[src/rtl/serial_frame_tx_pkg.sv]
// Shared definitions for the serial frame transmitter and the matching receivers.
// Holds the state encoding, the idle line level and a counter-width helper.
package serial_frame_tx_pkg;

    typedef enum logic [2:0] {
        ST_IDLE   = 3'd0,
        ST_START  = 3'd1,
        ST_DATA   = 3'd2,
        ST_PARITY = 3'd3,
        ST_STOP   = 3'd4
    } state_e;

    localparam logic LINE_IDLE = 1'b1;

    // A one-bit word still needs a one-bit counter.
    function automatic int cnt_width(input int w);
        return (w > 1) ? $clog2(w) : 1;
    endfunction

endpackage

[src/rtl/serial_frame_tx_shreg.sv]
// Loadable right-shift register with even-parity capture on load.
// Exposes next-cycle LSB and parity so the FSM can register its line output.
module serial_frame_tx_shreg #(
    parameter int WIDTH = 8
) (
    input  logic             clk,
    input  logic             rst,
    input  logic             load_i,
    input  logic             shift_i,
    input  logic [WIDTH-1:0] din_i,
    output logic             lsb_nxt_o,
    output logic             par_nxt_o
);

    logic [WIDTH-1:0] shreg_q, shreg_d;
    logic             par_q, par_d;

    always_comb begin
        shreg_d = shreg_q;
        par_d   = par_q;
        if (load_i) begin
            shreg_d = din_i;
            par_d   = ^din_i;
        end else if (shift_i) begin
            shreg_d = shreg_q >> 1;
        end
    end

    always_ff @(posedge clk) begin
        if (rst) begin
            shreg_q <= '0;
            par_q   <= 1'b0;
        end else begin
            shreg_q <= shreg_d;
            par_q   <= par_d;
        end
    end

    assign lsb_nxt_o = shreg_d[0];
    assign par_nxt_o = par_d;

endmodule

[src/rtl/serial_frame_tx.sv]
// Parallel-to-serial framed transmitter: start bit, data LSB first, optional even parity, stop bits.
// All outputs are registered from the next-state decode, so no input reaches an output combinationally.
module serial_frame_tx
    import serial_frame_tx_pkg::*;
#(
    parameter int WIDTH     = 8,
    parameter int PARITY_EN = 1,
    parameter int STOP_BITS = 1
) (
    input  logic             clk,
    input  logic             rst,
    input  logic [WIDTH-1:0] din,
    input  logic             din_valid,
    output logic             din_ready,
    output logic             dout,
    output logic             busy,
    output logic             done
);

    localparam int               CNT_W     = cnt_width(WIDTH);
    localparam logic [CNT_W-1:0] BIT_LAST  = CNT_W'(WIDTH - 1);
    localparam logic             STOP_LAST = 1'(STOP_BITS - 1);

    state_e           state_q, state_d;
    logic [CNT_W-1:0] bit_cnt_q, bit_cnt_d;
    logic             stop_cnt_q, stop_cnt_d;
    logic             dout_q, dout_d;
    logic             ready_q, ready_d;
    logic             busy_q, busy_d;
    logic             done_q, done_d;
    logic             load, shift;
    logic             lsb_nxt, par_nxt;

    serial_frame_tx_shreg #(
        .WIDTH(WIDTH)
    ) u_shreg (
        .clk      (clk),
        .rst      (rst),
        .load_i   (load),
        .shift_i  (shift),
        .din_i    (din),
        .lsb_nxt_o(lsb_nxt),
        .par_nxt_o(par_nxt)
    );

    always_comb begin
        state_d    = state_q;
        bit_cnt_d  = bit_cnt_q;
        stop_cnt_d = stop_cnt_q;
        load       = 1'b0;
        shift      = 1'b0;
        case (state_q)
            ST_IDLE: begin
                if (din_valid && ready_q) begin
                    load    = 1'b1;
                    state_d = ST_START;
                end
            end
            ST_START: begin
                bit_cnt_d = '0;
                state_d   = ST_DATA;
            end
            ST_DATA: begin
                shift = 1'b1;
                if (bit_cnt_q == BIT_LAST) begin
                    stop_cnt_d = 1'b0;
                    state_d    = (PARITY_EN != 0) ? ST_PARITY : ST_STOP;
                end else begin
                    bit_cnt_d = bit_cnt_q + CNT_W'(1);
                end
            end
            ST_PARITY: begin
                stop_cnt_d = 1'b0;
                state_d    = ST_STOP;
            end
            ST_STOP: begin
                if (stop_cnt_q == STOP_LAST) begin
                    state_d = ST_IDLE;
                end else begin
                    stop_cnt_d = stop_cnt_q + 1'b1;
                end
            end
            default: state_d = ST_IDLE;
        endcase

        // Output decode of the state being entered, registered below.
        dout_d  = LINE_IDLE;
        ready_d = 1'b0;
        busy_d  = 1'b1;
        done_d  = 1'b0;
        case (state_d)
            ST_IDLE: begin
                ready_d = 1'b1;
                busy_d  = 1'b0;
            end
            ST_START:  dout_d = 1'b0;
            ST_DATA:   dout_d = lsb_nxt;
            ST_PARITY: dout_d = par_nxt;
            ST_STOP:   done_d = (stop_cnt_d == STOP_LAST);
            default:   busy_d = 1'b0;
        endcase
    end

    always_ff @(posedge clk) begin
        if (rst) begin
            state_q    <= ST_IDLE;
            bit_cnt_q  <= '0;
            stop_cnt_q <= 1'b0;
            dout_q     <= LINE_IDLE;
            ready_q    <= 1'b1;
            busy_q     <= 1'b0;
            done_q     <= 1'b0;
        end else begin
            state_q    <= state_d;
            bit_cnt_q  <= bit_cnt_d;
            stop_cnt_q <= stop_cnt_d;
            dout_q     <= dout_d;
            ready_q    <= ready_d;
            busy_q     <= busy_d;
            done_q     <= done_d;
        end
    end

    assign dout      = dout_q;
    assign din_ready = ready_q;
    assign busy      = busy_q;
    assign done      = done_q;

endmodule

[config.mk]
export PLATFORM = asap7
export DESIGN_NAME = serial_frame_tx
export DESIGN_NICKNAME = d
export VERILOG_FILES = /design/src/rtl/serial_frame_tx_pkg.sv /design/src/rtl/serial_frame_tx_shreg.sv /design/src/rtl/serial_frame_tx.sv
export SDC_FILE = /design/constraint.sdc
export NUM_CORES = 1
export LEC_CHECK = 0
export BUFFER_PORTS_ARGS = -buffer_cell BUFx2_ASAP7_75t_R
export CAP_MARGIN = 10
export CORE_AREA = 1 1 11.1 6.3
export CORNER = BC
export DETAILED_ROUTE_END_ITERATION = 16
export DIE_AREA = 0 0 12.1 7.3
export PLACE_DENSITY = 0.52
export SLEW_MARGIN = 20
export SYNTH_ARGS = -nofsm -noshare
export SYNTH_HDL_FRONTEND = slang
export SYNTH_SLANG_ARGS = --single-unit
[constraint.sdc]
# times in ps, capacitances in fF
create_clock -name clk -period 250 [get_ports clk]
set_input_delay 25 -clock clk [delete_from_list [all_inputs] [get_ports clk]]
set_output_delay 25 -clock clk [all_outputs]
set_load 2 [all_outputs]
==> out/qor.log, run 1 <==
[clock_network] Max Buffers Root-to-Sink 2
[global_route] pin count of the biggest net entering global routing 13
[cells_and_area] filler cell count in the final layout 247
[setup_path] Crit Path Category reg -> reg
[sta] Relative slew margins 79.8%
[routing] average detailed-routed wire length per instance 1.69 um
[sta] Tcrit/Tclk final 73.2%
[placed_design] Port Buffer Count 14
[clock_network] total setup buffers inserted after CTS 0
[synthesis] syn nets 127
[cells_and_area] area growth from synthesis to layout 11.9%
[synthesis] unique cell type count in the Yosys netlist 24
[pwr] power density over the cells 18,600 nW/um2
[outcome] outcome complete, no violations
[clock_network] CTS hold repair buffers 0
[sta] setup repair after global routing missed its margin false
[clock_network] clock-pin slew of the registers on the worst-case setup and hold paths 26 ps
[sta] count of endpoints failing setup in the final report 0
[cells_and_area] antenna diode count 0
[setup_path] worst r2r dst u_shreg.shreg_q[5]
[synthesis] sequential cell area fraction in the yosys report 39.1%
[setup_path] depth of the most critical reg-to-reg path 4
[sta] worst slew pin tran 64.6 ps
[floorplan] standard-cell row count 19
[pwr] peak supply drop 4.17 mV
[synthesis] synthesized instance count 116
[clock_network] TritonCTS clock tree built
[sta] Total Neg Setup Slack 0 ps
[synthesis] number of warnings printed during yosys synthesis 1
[setup_path] reg-to-reg critical path startpoint state_q[1]
[synthesis] share of synthesized registers carrying an async set or reset 0%
[hold_path] endpoint of the worst hold-timing path u_shreg.shreg_q[0]
[routing] First DRT Iteration DRCs 8
[pwr] total design power 0.311 mW
[routing] Antenna Violating Nets Remaining 0
[synthesis] share of the synthesized area in the top cell type 39.1%
[setup_path] required time of the critical path 278 ps
[clock_network] clock network latency to the later pin of the worst-skew pair 35 ps
[global_route] M4 Usage GRT 2.06%
[synthesis] FF+latch count, synth 20
[global_route] wire length of the first global-routing pass 452 um
[placed_design] post-DP HPWL 209 um
[sta] hold violation total from the final report 0
[synthesis] Most used DFF post-synth DFFHQNx1
[hold_path] Hold Crit Class in -> reg
[setup_path] type of origin of the critical path flip-flop
[cells_and_area] proportion of layout cells with a drive suffix above 1 33.9%
[synthesis] post-synthesis cell area 14.9 um2
[global_route] vias in the first global route 970
[floorplan] area of the core 51.5 um2
[floorplan] die boundary height 7.30 um
[synthesis] cell type with the largest total area after synthesis DFFHQNx1
[sta] Slew Viols, Final 0
[sta] shortest clock period the worst path allows after layout 183 ps
[floorplan] effective utilization at floorplan 29.0%
[setup_path] critical path data arrival time 211 ps
[setup_path] Worst Setup End Kind flip-flop
[routing] total detailed-routing wirelength 279 um
[setup_path] Worst R2R Setup Slack 67 ps
[run] max-cap check violation count 0
[floorplan] Die Wd 12.1 um
[placed_design] GPL Wtd Cong 0.545
[sta] worst-case clock skew 2.79 ps
[clock_network] number of buffers created by CTS 3
[global_route] M2 demand-to-capacity share in global routing 10.6%
[global_route] GR peak layer M2
[global_route] global-route M3 utilization 6.53%
[clock_network] clock tree root driver cell BUFx2
[routing] total via count in the routed design 1,010
[global_route] global router's overall resource usage 4.16%
[pwr] leakage 10.1 nW
[clock_network] CTS HTree Levels 1
[routing] DRC violation count after routing 0
[cells_and_area] Sequential Area 5.83 um2
[routing] post-DR vias/cell 6.12
[sta] Highest Clock Rate 5460 MHz
[global_route] GRT overflow 0
[routing] first-pass iteration count of the detailed router 3
[synthesis] top cell types by occurrence after synthesis DFFHQNx1, INVx1, AND3x1, OA21x2
[setup_path] Critical Path Fanout Max 11
[synthesis] cell types occupying the most area after synthesis DFFHQNx1, XNOR2x2, AND3x1, INVx1, OA21x2
[floorplan] Die Area 88.3 um2
[clock_network] number of gates given a new drive strength after cts 0
[hold_path] critical hold path startpoint rst
[synthesis] post-synthesis average cell area 0.129 um2
[hold_path] worst hold path stage count 2
[cells_and_area] multi-input gate area in the final layout 7.54 um2
[floorplan] number of I/O pins 15
[clock_network] Clock Sink Count 20
[sta] worst slack on hold paths 4.48 ps
[cells_and_area] NumNets Final 139
## layer usage
| layer | vias up | routed length, um |
|---|---|---|
| M1 | 413 | - |
| M2 | 533 | 138 |
| M3 | 55 | 106 |
| M4 | 9 | 25 |
| M5 | 0 | 9 |
| M6 | 0 | 0 |
| M7 | - | 0 |
## placed cells by master (no fill, tap or decap), types with 2 or more instances in the layout
master / instances
OR3x1: 7
AND2x2: 4
AOI21x1: 2
OAI21x1: 2
BUFx2: 17
DFFHQNx1: 20
OR4x1: 3
XNOR2x2: 7
NAND2x1: 7
AO21x1: 4
INVx1: 20
OA21x2: 8
AO32x1: 6
AND3x1: 10
OA211x2: 2
## registers in the layout, summed over array words and instances, names as in the netlist
signal,count
busy,1
u_shreg.shreg_q,8
dout,1
din_ready,1
bit_cnt_q,3
done,1
state_q,3
stop_cnt_q,1
u_shreg.par_q,1
## critical path: stages, from the launching register on
cell and delay, ps:
DFFHQNx1 60, INVx1 35, NAND2x1 43, AND3x1 23
OA21x2 15
## worst max path at each step
stage | cells after the start | end | slack, ps | from
after global placement | 4 | u_shreg.shreg_q[3] | 67 | state_q[2]
final | 4 | u_shreg.shreg_q[5] | 67 | state_q[1]
after floorplan | 6 | u_shreg.shreg_q[1] | 91 | state_q[2]
after CTS | 4 | u_shreg.shreg_q[5] | 68 | state_q[1]
after global routing | 4 | u_shreg.shreg_q[5] | 62 | state_q[1]
after detailed placement | 4 | u_shreg.shreg_q[5] | 67 | state_q[1]
## report_power, final
group	switching, mW	total, mW	internal, mW	leakage, nW
Sequential	0.00970	0.151	0.141	3.21
Combinational	0.0478	0.0961	0.0483	6.66
Clock	0.0383	0.0643	0.0260	0.217
## cell type report
cell class	count	area share, %
Timing Repair Buffer	14	6.11
Inverter	20	5.24
Sequential cell	20	34.9
Multi-Input combinational cell	69	45.1
Clock buffer	4	2.01
Tap cell	38	6.63
## through the flow
| step | util (%) | std cells | instance area (um2) | worst slack [ps] |
|---|---|---|---|---|
| after floorplan | - | 116 | 14.9 | 91.4 |
| after global placement | 31.8 | 161 | 16.4 | 67.5 |
| after detailed placement | 31.8 | 161 | 16.4 | 66.6 |
| after CTS | 32.4 | 165 | 16.7 | 68.3 |
| after global routing | 32.4 | 165 | 16.7 | 62.1 |
| final | 32.4 | 165 | 16.7 | 66.9 |
## kinds of logic after synthesis
group | share of synthesized area (%)
XOR/XNOR | 8.59
flip-flops | 39.1
buffers and inverters | 10.4
AND/OR/NAND/NOR | 21.9
AO/OA/AOI/OAI | 20.0
No activity file was read; power rests on OpenSTA's default activity.
==> inputs of run 2 (changes only) <==
- clock period: 250 -> 170 ps (I/O delays scaled with it)
==> run 2 against run 1 <==
Against the previous run: maximum frequency grew 11%; sequential share of layout area shrank 1.1 points; combinational power grew 60%; core utilization grew 1.1 points; non-clock buffer count grew 8; critical path depth is the same; routed wire length grew 4.7%; total power grew 45%; clock power grew 21%; register-to-register slack lost 62 ps; setup slack lost 62 ps.
==> out/qor.log, run 2 (synthesis gave the netlist of run 1 again) <==
[global_route] GRT overflow 0 [unchanged]
[cells_and_area] number of flip-flops in the largest register 8 [unchanged]
[floorplan] effective utilization at floorplan 29.0% [unchanged]
[pwr] power density over the cells 26,100 nW/um2 [was 18,600 nW/um2]
[cells_and_area] highest-count cells in the layout ignoring fill and taps INVx1, DFFHQNx1, BUFx2 [unchanged]
[global_route] pin count of the biggest net entering global routing 11 [was 13]
[routing] routed length on M2 152 um [was 138 um]
[sta] worst slack on hold paths 8.61 ps [was 4.48 ps]
[clock_network] Max Buffers Root-to-Sink 2 [unchanged]
[sta] setup repair after global routing missed its margin false [unchanged]
[pwr] leakage 10.8 nW [was 10.1 nW]
[routing] M4 WL post-DR 31 um [was 25 um]
[sta] Highest Clock Rate 6060 MHz [was 5460 MHz]
[setup_path] worst stage delay on the critical path 59 ps [was 60 ps]
[cells_and_area] area growth from synthesis to layout 15.7% [was 11.9%]
[cells_and_area] largest registers ranked by flip-flop count u_shreg.shreg_q (8), bit_cnt_q (3), state_q (3) [unchanged]
[placed_design] GPL Wtd Cong 0.536 [was 0.545]
[setup_path] type of origin of the critical path flip-flop [unchanged]
[hold_path] Hold Crit Class in -> reg [unchanged]
[setup_path] Crit Path Category reg -> reg [unchanged]
[sta] worst slew pin tran 58.5 ps [was 64.6 ps]
[cells_and_area] register with the highest flop count u_shreg.shreg_q [unchanged]
[clock_network] TritonCTS clock tree built [unchanged]
[clock_network] total setup buffers inserted after CTS 0 [unchanged]
[cells_and_area] antenna diode count 0 [unchanged]
[routing] average detailed-routed wire length per instance 1.70 um [was 1.69 um]
[clock_network] number of buffers created by CTS 3 [unchanged]
[pwr] peak supply drop 6.74 mV [was 4.17 mV]
[sta] shortest clock period the worst path allows after layout 165 ps [was 183 ps]
[clock_network] number of gates given a new drive strength after cts 0 [unchanged]
[cells_and_area] NumNets Final 147 [was 139]
[routing] first-pass iteration count of the detailed router 2 [was 3]
[global_route] vias in the first global route 969 [was 970]
[setup_path] Critical Path Fanout Max 9 [was 11]
[setup_path] Worst Setup End Kind flip-flop [unchanged]
[setup_path] required time of the critical path 197 ps [was 278 ps]
[routing] total via count in the routed design 1,088 [was 1,010]
[cells_and_area] proportion of layout cells with a drive suffix above 1 37.3% [was 33.9%]
[floorplan] standard-cell row count 19 [unchanged]
[sta] Total Neg Setup Slack 0 ps [unchanged]
[routing] First DRT Iteration DRCs 18 [was 8]
[floorplan] die boundary height 7.30 um [unchanged]
[setup_path] critical path data arrival time 192 ps [was 211 ps]
[clock_network] CTS HTree Levels 1 [unchanged]
[routing] Detail Route M3 WL 100 um [was 106 um]
[clock_network] clock-pin slew of the registers on the worst-case setup and hold paths 25 ps [was 26 ps]
[global_route] wire length of the first global-routing pass 467 um [was 452 um]
[floorplan] Die Area 88.3 um2 [unchanged]
[sta] Slew Viols, Final 0 [unchanged]
[sta] Tcrit/Tclk final 97.1% [was 73.2%]
[routing] total detailed-routing wirelength 292 um [was 279 um]
[routing] Antenna Violating Nets Remaining 0 [unchanged]
[floorplan] Die Wd 12.1 um [unchanged]
[routing] post-DR vias/cell 6.33 [was 6.12]
[clock_network] CTS hold repair buffers 1 [was 0]
[clock_network] clock network latency to the later pin of the worst-skew pair 34 ps [was 35 ps]
[clock_network] Clock Sink Count 20 [unchanged]
[floorplan] area of the core 51.5 um2 [unchanged]
[sta] count of endpoints failing setup in the final report 0 [unchanged]
[routing] DRC violation count after routing 0 [unchanged]
[outcome] outcome complete, no violations [unchanged]
[clock_network] clock tree root driver cell BUFx2 [unchanged]
[global_route] global router's overall resource usage 4.30% [was 4.16%]
[cells_and_area] filler cell count in the final layout 243 [was 247]
[setup_path] Slowest cell on crit path DFFHQNx1 [unchanged]
[placed_design] post-DP HPWL 228 um [was 209 um]
[run] max-cap check violation count 0 [unchanged]
[sta] Relative slew margins 81.7% [was 79.8%]
[setup_path] cells along the critical path INVx1, NAND2x1, AND3x1, OA21x2 [unchanged]
[sta] hold violation total from the final report 0 [unchanged]
[sta] worst-case clock skew 2.29 ps [was 2.79 ps]
[placed_design] Port Buffer Count 14 [unchanged]
[floorplan] number of I/O pins 15 [unchanged]
-- run 2: cell types whose count changed in the layout (fill, tap and decap cells not counted) --
cell / previous run / this run
BUFx2: 17 / 18
BUFx3: 0 / 7
BUFx4f: 1 / 0
-- run 2: layout make-up --
cell class / instances / area, um2 / share of cell area [%]
clock buffer: 3 / 0.219 / 1.27
inverter: 20 / 0.875 / 5.06
timing repair buffer: 22 / 1.71 / 9.87
sequential: 20 / 5.83 / 33.8
tap: 38 / 1.11 / 6.41
multi-input combinational: 69 / 7.54 / 43.6
-- run 2: power by group --
part	switching (mW)	leakage, nW	internal (mW)
registers	0.0116	3.21	0.208
logic	0.0759	7.45	0.0784
clock network	0.0537	0.130	0.0242
-- run 2: per-layer routing --
layer | track usage, % | part of all wire (%)
M4 | 2.02 | 11
M6 | 0 | 0
M3 | 6.00 | 34
M7 | 0 | 0
M5 | 1.06 | 2.7
M2 | 12.0 | 52
-- run 2: critical path, delay by kind of cell, from the launching register on --
kind	cells	cell delay (ps)
AOI/OAI and AO/OA	1	16
and+or+nand+nor	2	59
buffers and inverters	1	22
DFF	1	59
-- run 2: stage by stage --
stage               std cells  setup slack, ps  power [mW]  instance area (um2)  utilization [%]
detailed placement        168             6.00       0.380                 17.0             33.0
CTS                       172             7.49       0.452                 17.3             33.5
finish                    172             4.87       0.452                 17.3             33.5
floorplan                 116             11.4       0.356                 14.9                -
global route              172            0.334       0.464                 17.3             33.5
global placement          168             7.46       0.380                 17.0             33.0
-- run 2: worst paths after layout --
| kind | start | to | cells past startpoint | slack (ps) |
|---|---|---|---|---|
| worst max-delay path | state_q[1] | u_shreg.shreg_q[5] | 4 | 5 |
| worst min-delay path | rst | state_q[0] | 3 | 9 |
| worst max register to register | state_q[1] | u_shreg.shreg_q[5] | 4 | 5 |
| worst min register to register | bit_cnt_q[2] | bit_cnt_q[2] | 1 | 44 |
==> inputs of run 3 (changes only) <==
- clock period: 170 -> 179 ps (I/O delays scaled with it)
==> run 3 against run 2 <==
Against the previous run: cell count fell by 0.58%; non-clock buffer count shrank 2; hold slack better by 0.45 ps; routed wire length grew 3.8%.
==> out/qor.log, run 3 (synthesis gave the netlist of run 1 again) <==
[clock_network] CTS HTree Levels 1 [unchanged]
[floorplan] Die Area 88.3 um2 [unchanged]
[sta] Slew Viols, Final 0 [unchanged]
[clock_network] Max Buffers Root-to-Sink 2 [unchanged]
[pwr] power density over the cells 25,800 nW/um2 [was 26,100 nW/um2]
[cells_and_area] antenna diode count 0 [unchanged]
[routing] Antenna Violating Nets Remaining 0 [unchanged]
[global_route] GRT overflow 0 [unchanged]
[sta] setup ws final 14.8 ps [was 4.87 ps]
[sta] worst slack on hold paths 9.05 ps [was 8.61 ps]
[sta] Relative slew margins 79.9% [was 81.7%]
[routing] M4 WL post-DR 28 um [was 31 um]
[clock_network] total setup buffers inserted after CTS 0 [unchanged]
[sta] hold violation total from the final report 0 [unchanged]
[floorplan] standard-cell row count 19 [unchanged]
[floorplan] effective utilization at floorplan 29.0% [unchanged]
[cells_and_area] NumNets Final 145 [was 147]
[pwr] leakage 10.7 nW [was 10.8 nW]
[clock_network] clock tree root driver cell BUFx2 [unchanged]
[placed_design] GPL Wtd Cong 0.533 [was 0.536]
[pwr] peak supply drop 6.13 mV [was 6.74 mV]
[run] max-cap check violation count 0 [unchanged]
[setup_path] Critical Path Fanout Max 9 [unchanged]
[routing] top layer used by detailed routing M5 [unchanged]
[clock_network] Clock Sink Count 20 [unchanged]
[routing] post-DR vias/cell 6.05 [was 6.33]
[clock_network] clock network latency to the later pin of the worst-skew pair 35 ps [was 34 ps]
[clock_network] TritonCTS clock tree built [unchanged]
[routing] Detail Route M3 WL 107 um [was 100 um]
[clock_network] number of buffers created by CTS 3 [unchanged]
[sta] worst-case clock skew 2.90 ps [was 2.29 ps]
[outcome] outcome complete, no violations [unchanged]
[setup_path] Worst Setup End Kind flip-flop [unchanged]
[clock_network] clock-pin slew of the registers on the worst-case setup and hold paths 26 ps [was 25 ps]
[cells_and_area] Post-Route Utilization 33.4% [was 33.5%]
[clock_network] number of gates given a new drive strength after cts 0 [unchanged]
[routing] average detailed-routed wire length per instance 1.77 um [was 1.70 um]
[cells_and_area] register with the highest flop count u_shreg.shreg_q [unchanged]
[routing] total via count in the routed design 1,034 [was 1,088]
[routing] DRC violation count after routing 0 [unchanged]
[setup_path] type of origin of the critical path flip-flop [unchanged]
[cells_and_area] highest-count cells in the layout ignoring fill and taps INVx1, DFFHQNx1, BUFx2 [unchanged]
[setup_path] required time of the critical path 206 ps [was 197 ps]
[routing] total detailed-routing wirelength 303 um [was 292 um]
[routing] First DRT Iteration DRCs 20 [was 18]
[sta] count of endpoints failing setup in the final report 0 [unchanged]
[setup_path] critical path data arrival time 192 ps [about the same]
[global_route] wire length of the first global-routing pass 461 um [was 467 um]
[sta] Total Neg Setup Slack 0 ps [unchanged]
[floorplan] number of I/O pins 15 [unchanged]
[sta] shortest clock period the worst path allows after layout 164 ps [was 165 ps]
[floorplan] area of the core 51.5 um2 [unchanged]
[cells_and_area] largest registers ranked by flip-flop count u_shreg.shreg_q (8), bit_cnt_q (3), state_q (3) [unchanged]
[sta] setup repair after global routing missed its margin false [unchanged]
[global_route] global router's overall resource usage 4.29% [was 4.30%]
[placed_design] post-DP HPWL 235 um [was 228 um]
[cells_and_area] area growth from synthesis to layout 15.3% [was 15.7%]
[clock_network] CTS hold repair buffers 1 [unchanged]
[placed_design] Port Buffer Count 14 [unchanged]
[setup_path] Crit Path Category reg -> reg [unchanged]
[placed_design] pre-CTS WS 15.1 ps [was 6.00 ps]
[pwr] total design power 0.444 mW [was 0.452 mW]
[cells_and_area] number of flip-flops in the largest register 8 [unchanged]
[sta] worst slew pin tran 64.2 ps [was 58.5 ps]
[floorplan] Die Wd 12.1 um [unchanged]
[cells_and_area] filler cell count in the final layout 273 [was 243]
[cells_and_area] Sequential Area 5.83 um2 [unchanged]
[cells_and_area] proportion of layout cells with a drive suffix above 1 36.8% [was 37.3%]
[hold_path] Hold Crit Class in -> reg [unchanged]
[global_route] vias in the first global route 961 [was 969]
[sta] Highest Clock Rate 6090 MHz [was 6060 MHz]
[floorplan] die boundary height 7.30 um [unchanged]
[routing] first-pass iteration count of the detailed router 2 [unchanged]
[routing] routed length on M2 158 um [was 152 um]
[sta] Tcrit/Tclk final 91.7% [was 97.1%]
[global_route] pin count of the biggest net entering global routing 13 [was 11]
[cells_and_area] multi-input gate area in the final layout 7.54 um2 [unchanged]
run 3: cell count changes in the layout (fill, tap and decap cells not counted), sizes merged:
| cell | change |
|---|---|
| BUF | -1 |
run 3: final cells by class:
type / count / area share [%]
inverters: 20 / 5.08
flip-flops and latches: 20 / 33.9
multi-input cells: 69 / 43.8
well taps: 38 / 6.44
repair buffers: 20 / 8.89
clock buffers: 4 / 1.95
run 3: stage by stage:
step	cell area, um2	cells
after floorplan	14.9	116
after global placement	16.8	166
after detailed placement	16.8	166
after CTS	17.2	171
after global routing	17.2	171
final	17.2	171
run 3: critical path, cell delays in order (launching register included):
cell      delay (ps)
DFFHQNx1          59
INVx1             22
NAND2x1           36
AND3x1            22
OA21x2            16
run 3: routing by layer:
layer	up-vias	GRT usage, %
M2	547	11.5
M1	425	-
M5	0	1.06
M6	0	0
M4	9	1.88
M7	-	0
M3	53	6.57
run 3: path summary, 6_finish.rpt:
kind	start	end	slack, ps	depth (start not counted)
worst max-delay path	state_q[1]	u_shreg.shreg_q[1]	15	4
worst min-delay path	rst	u_shreg.shreg_q[0]	9	3
worst max register to register	state_q[1]	u_shreg.shreg_q[1]	15	4
worst min register to register	bit_cnt_q[2]	bit_cnt_q[2]	45	1
run 3: report_power, final:
group | internal, mW | leakage [nW] | total, mW | switching (mW)
clock | 0.0363 | 0.217 | 0.0903 | 0.0541
sequential | 0.197 | 3.21 | 0.208 | 0.0111
combinational | 0.0728 | 7.30 | 0.145 | 0.0722
total | 0.306 | 10.7 | 0.444 | 0.137
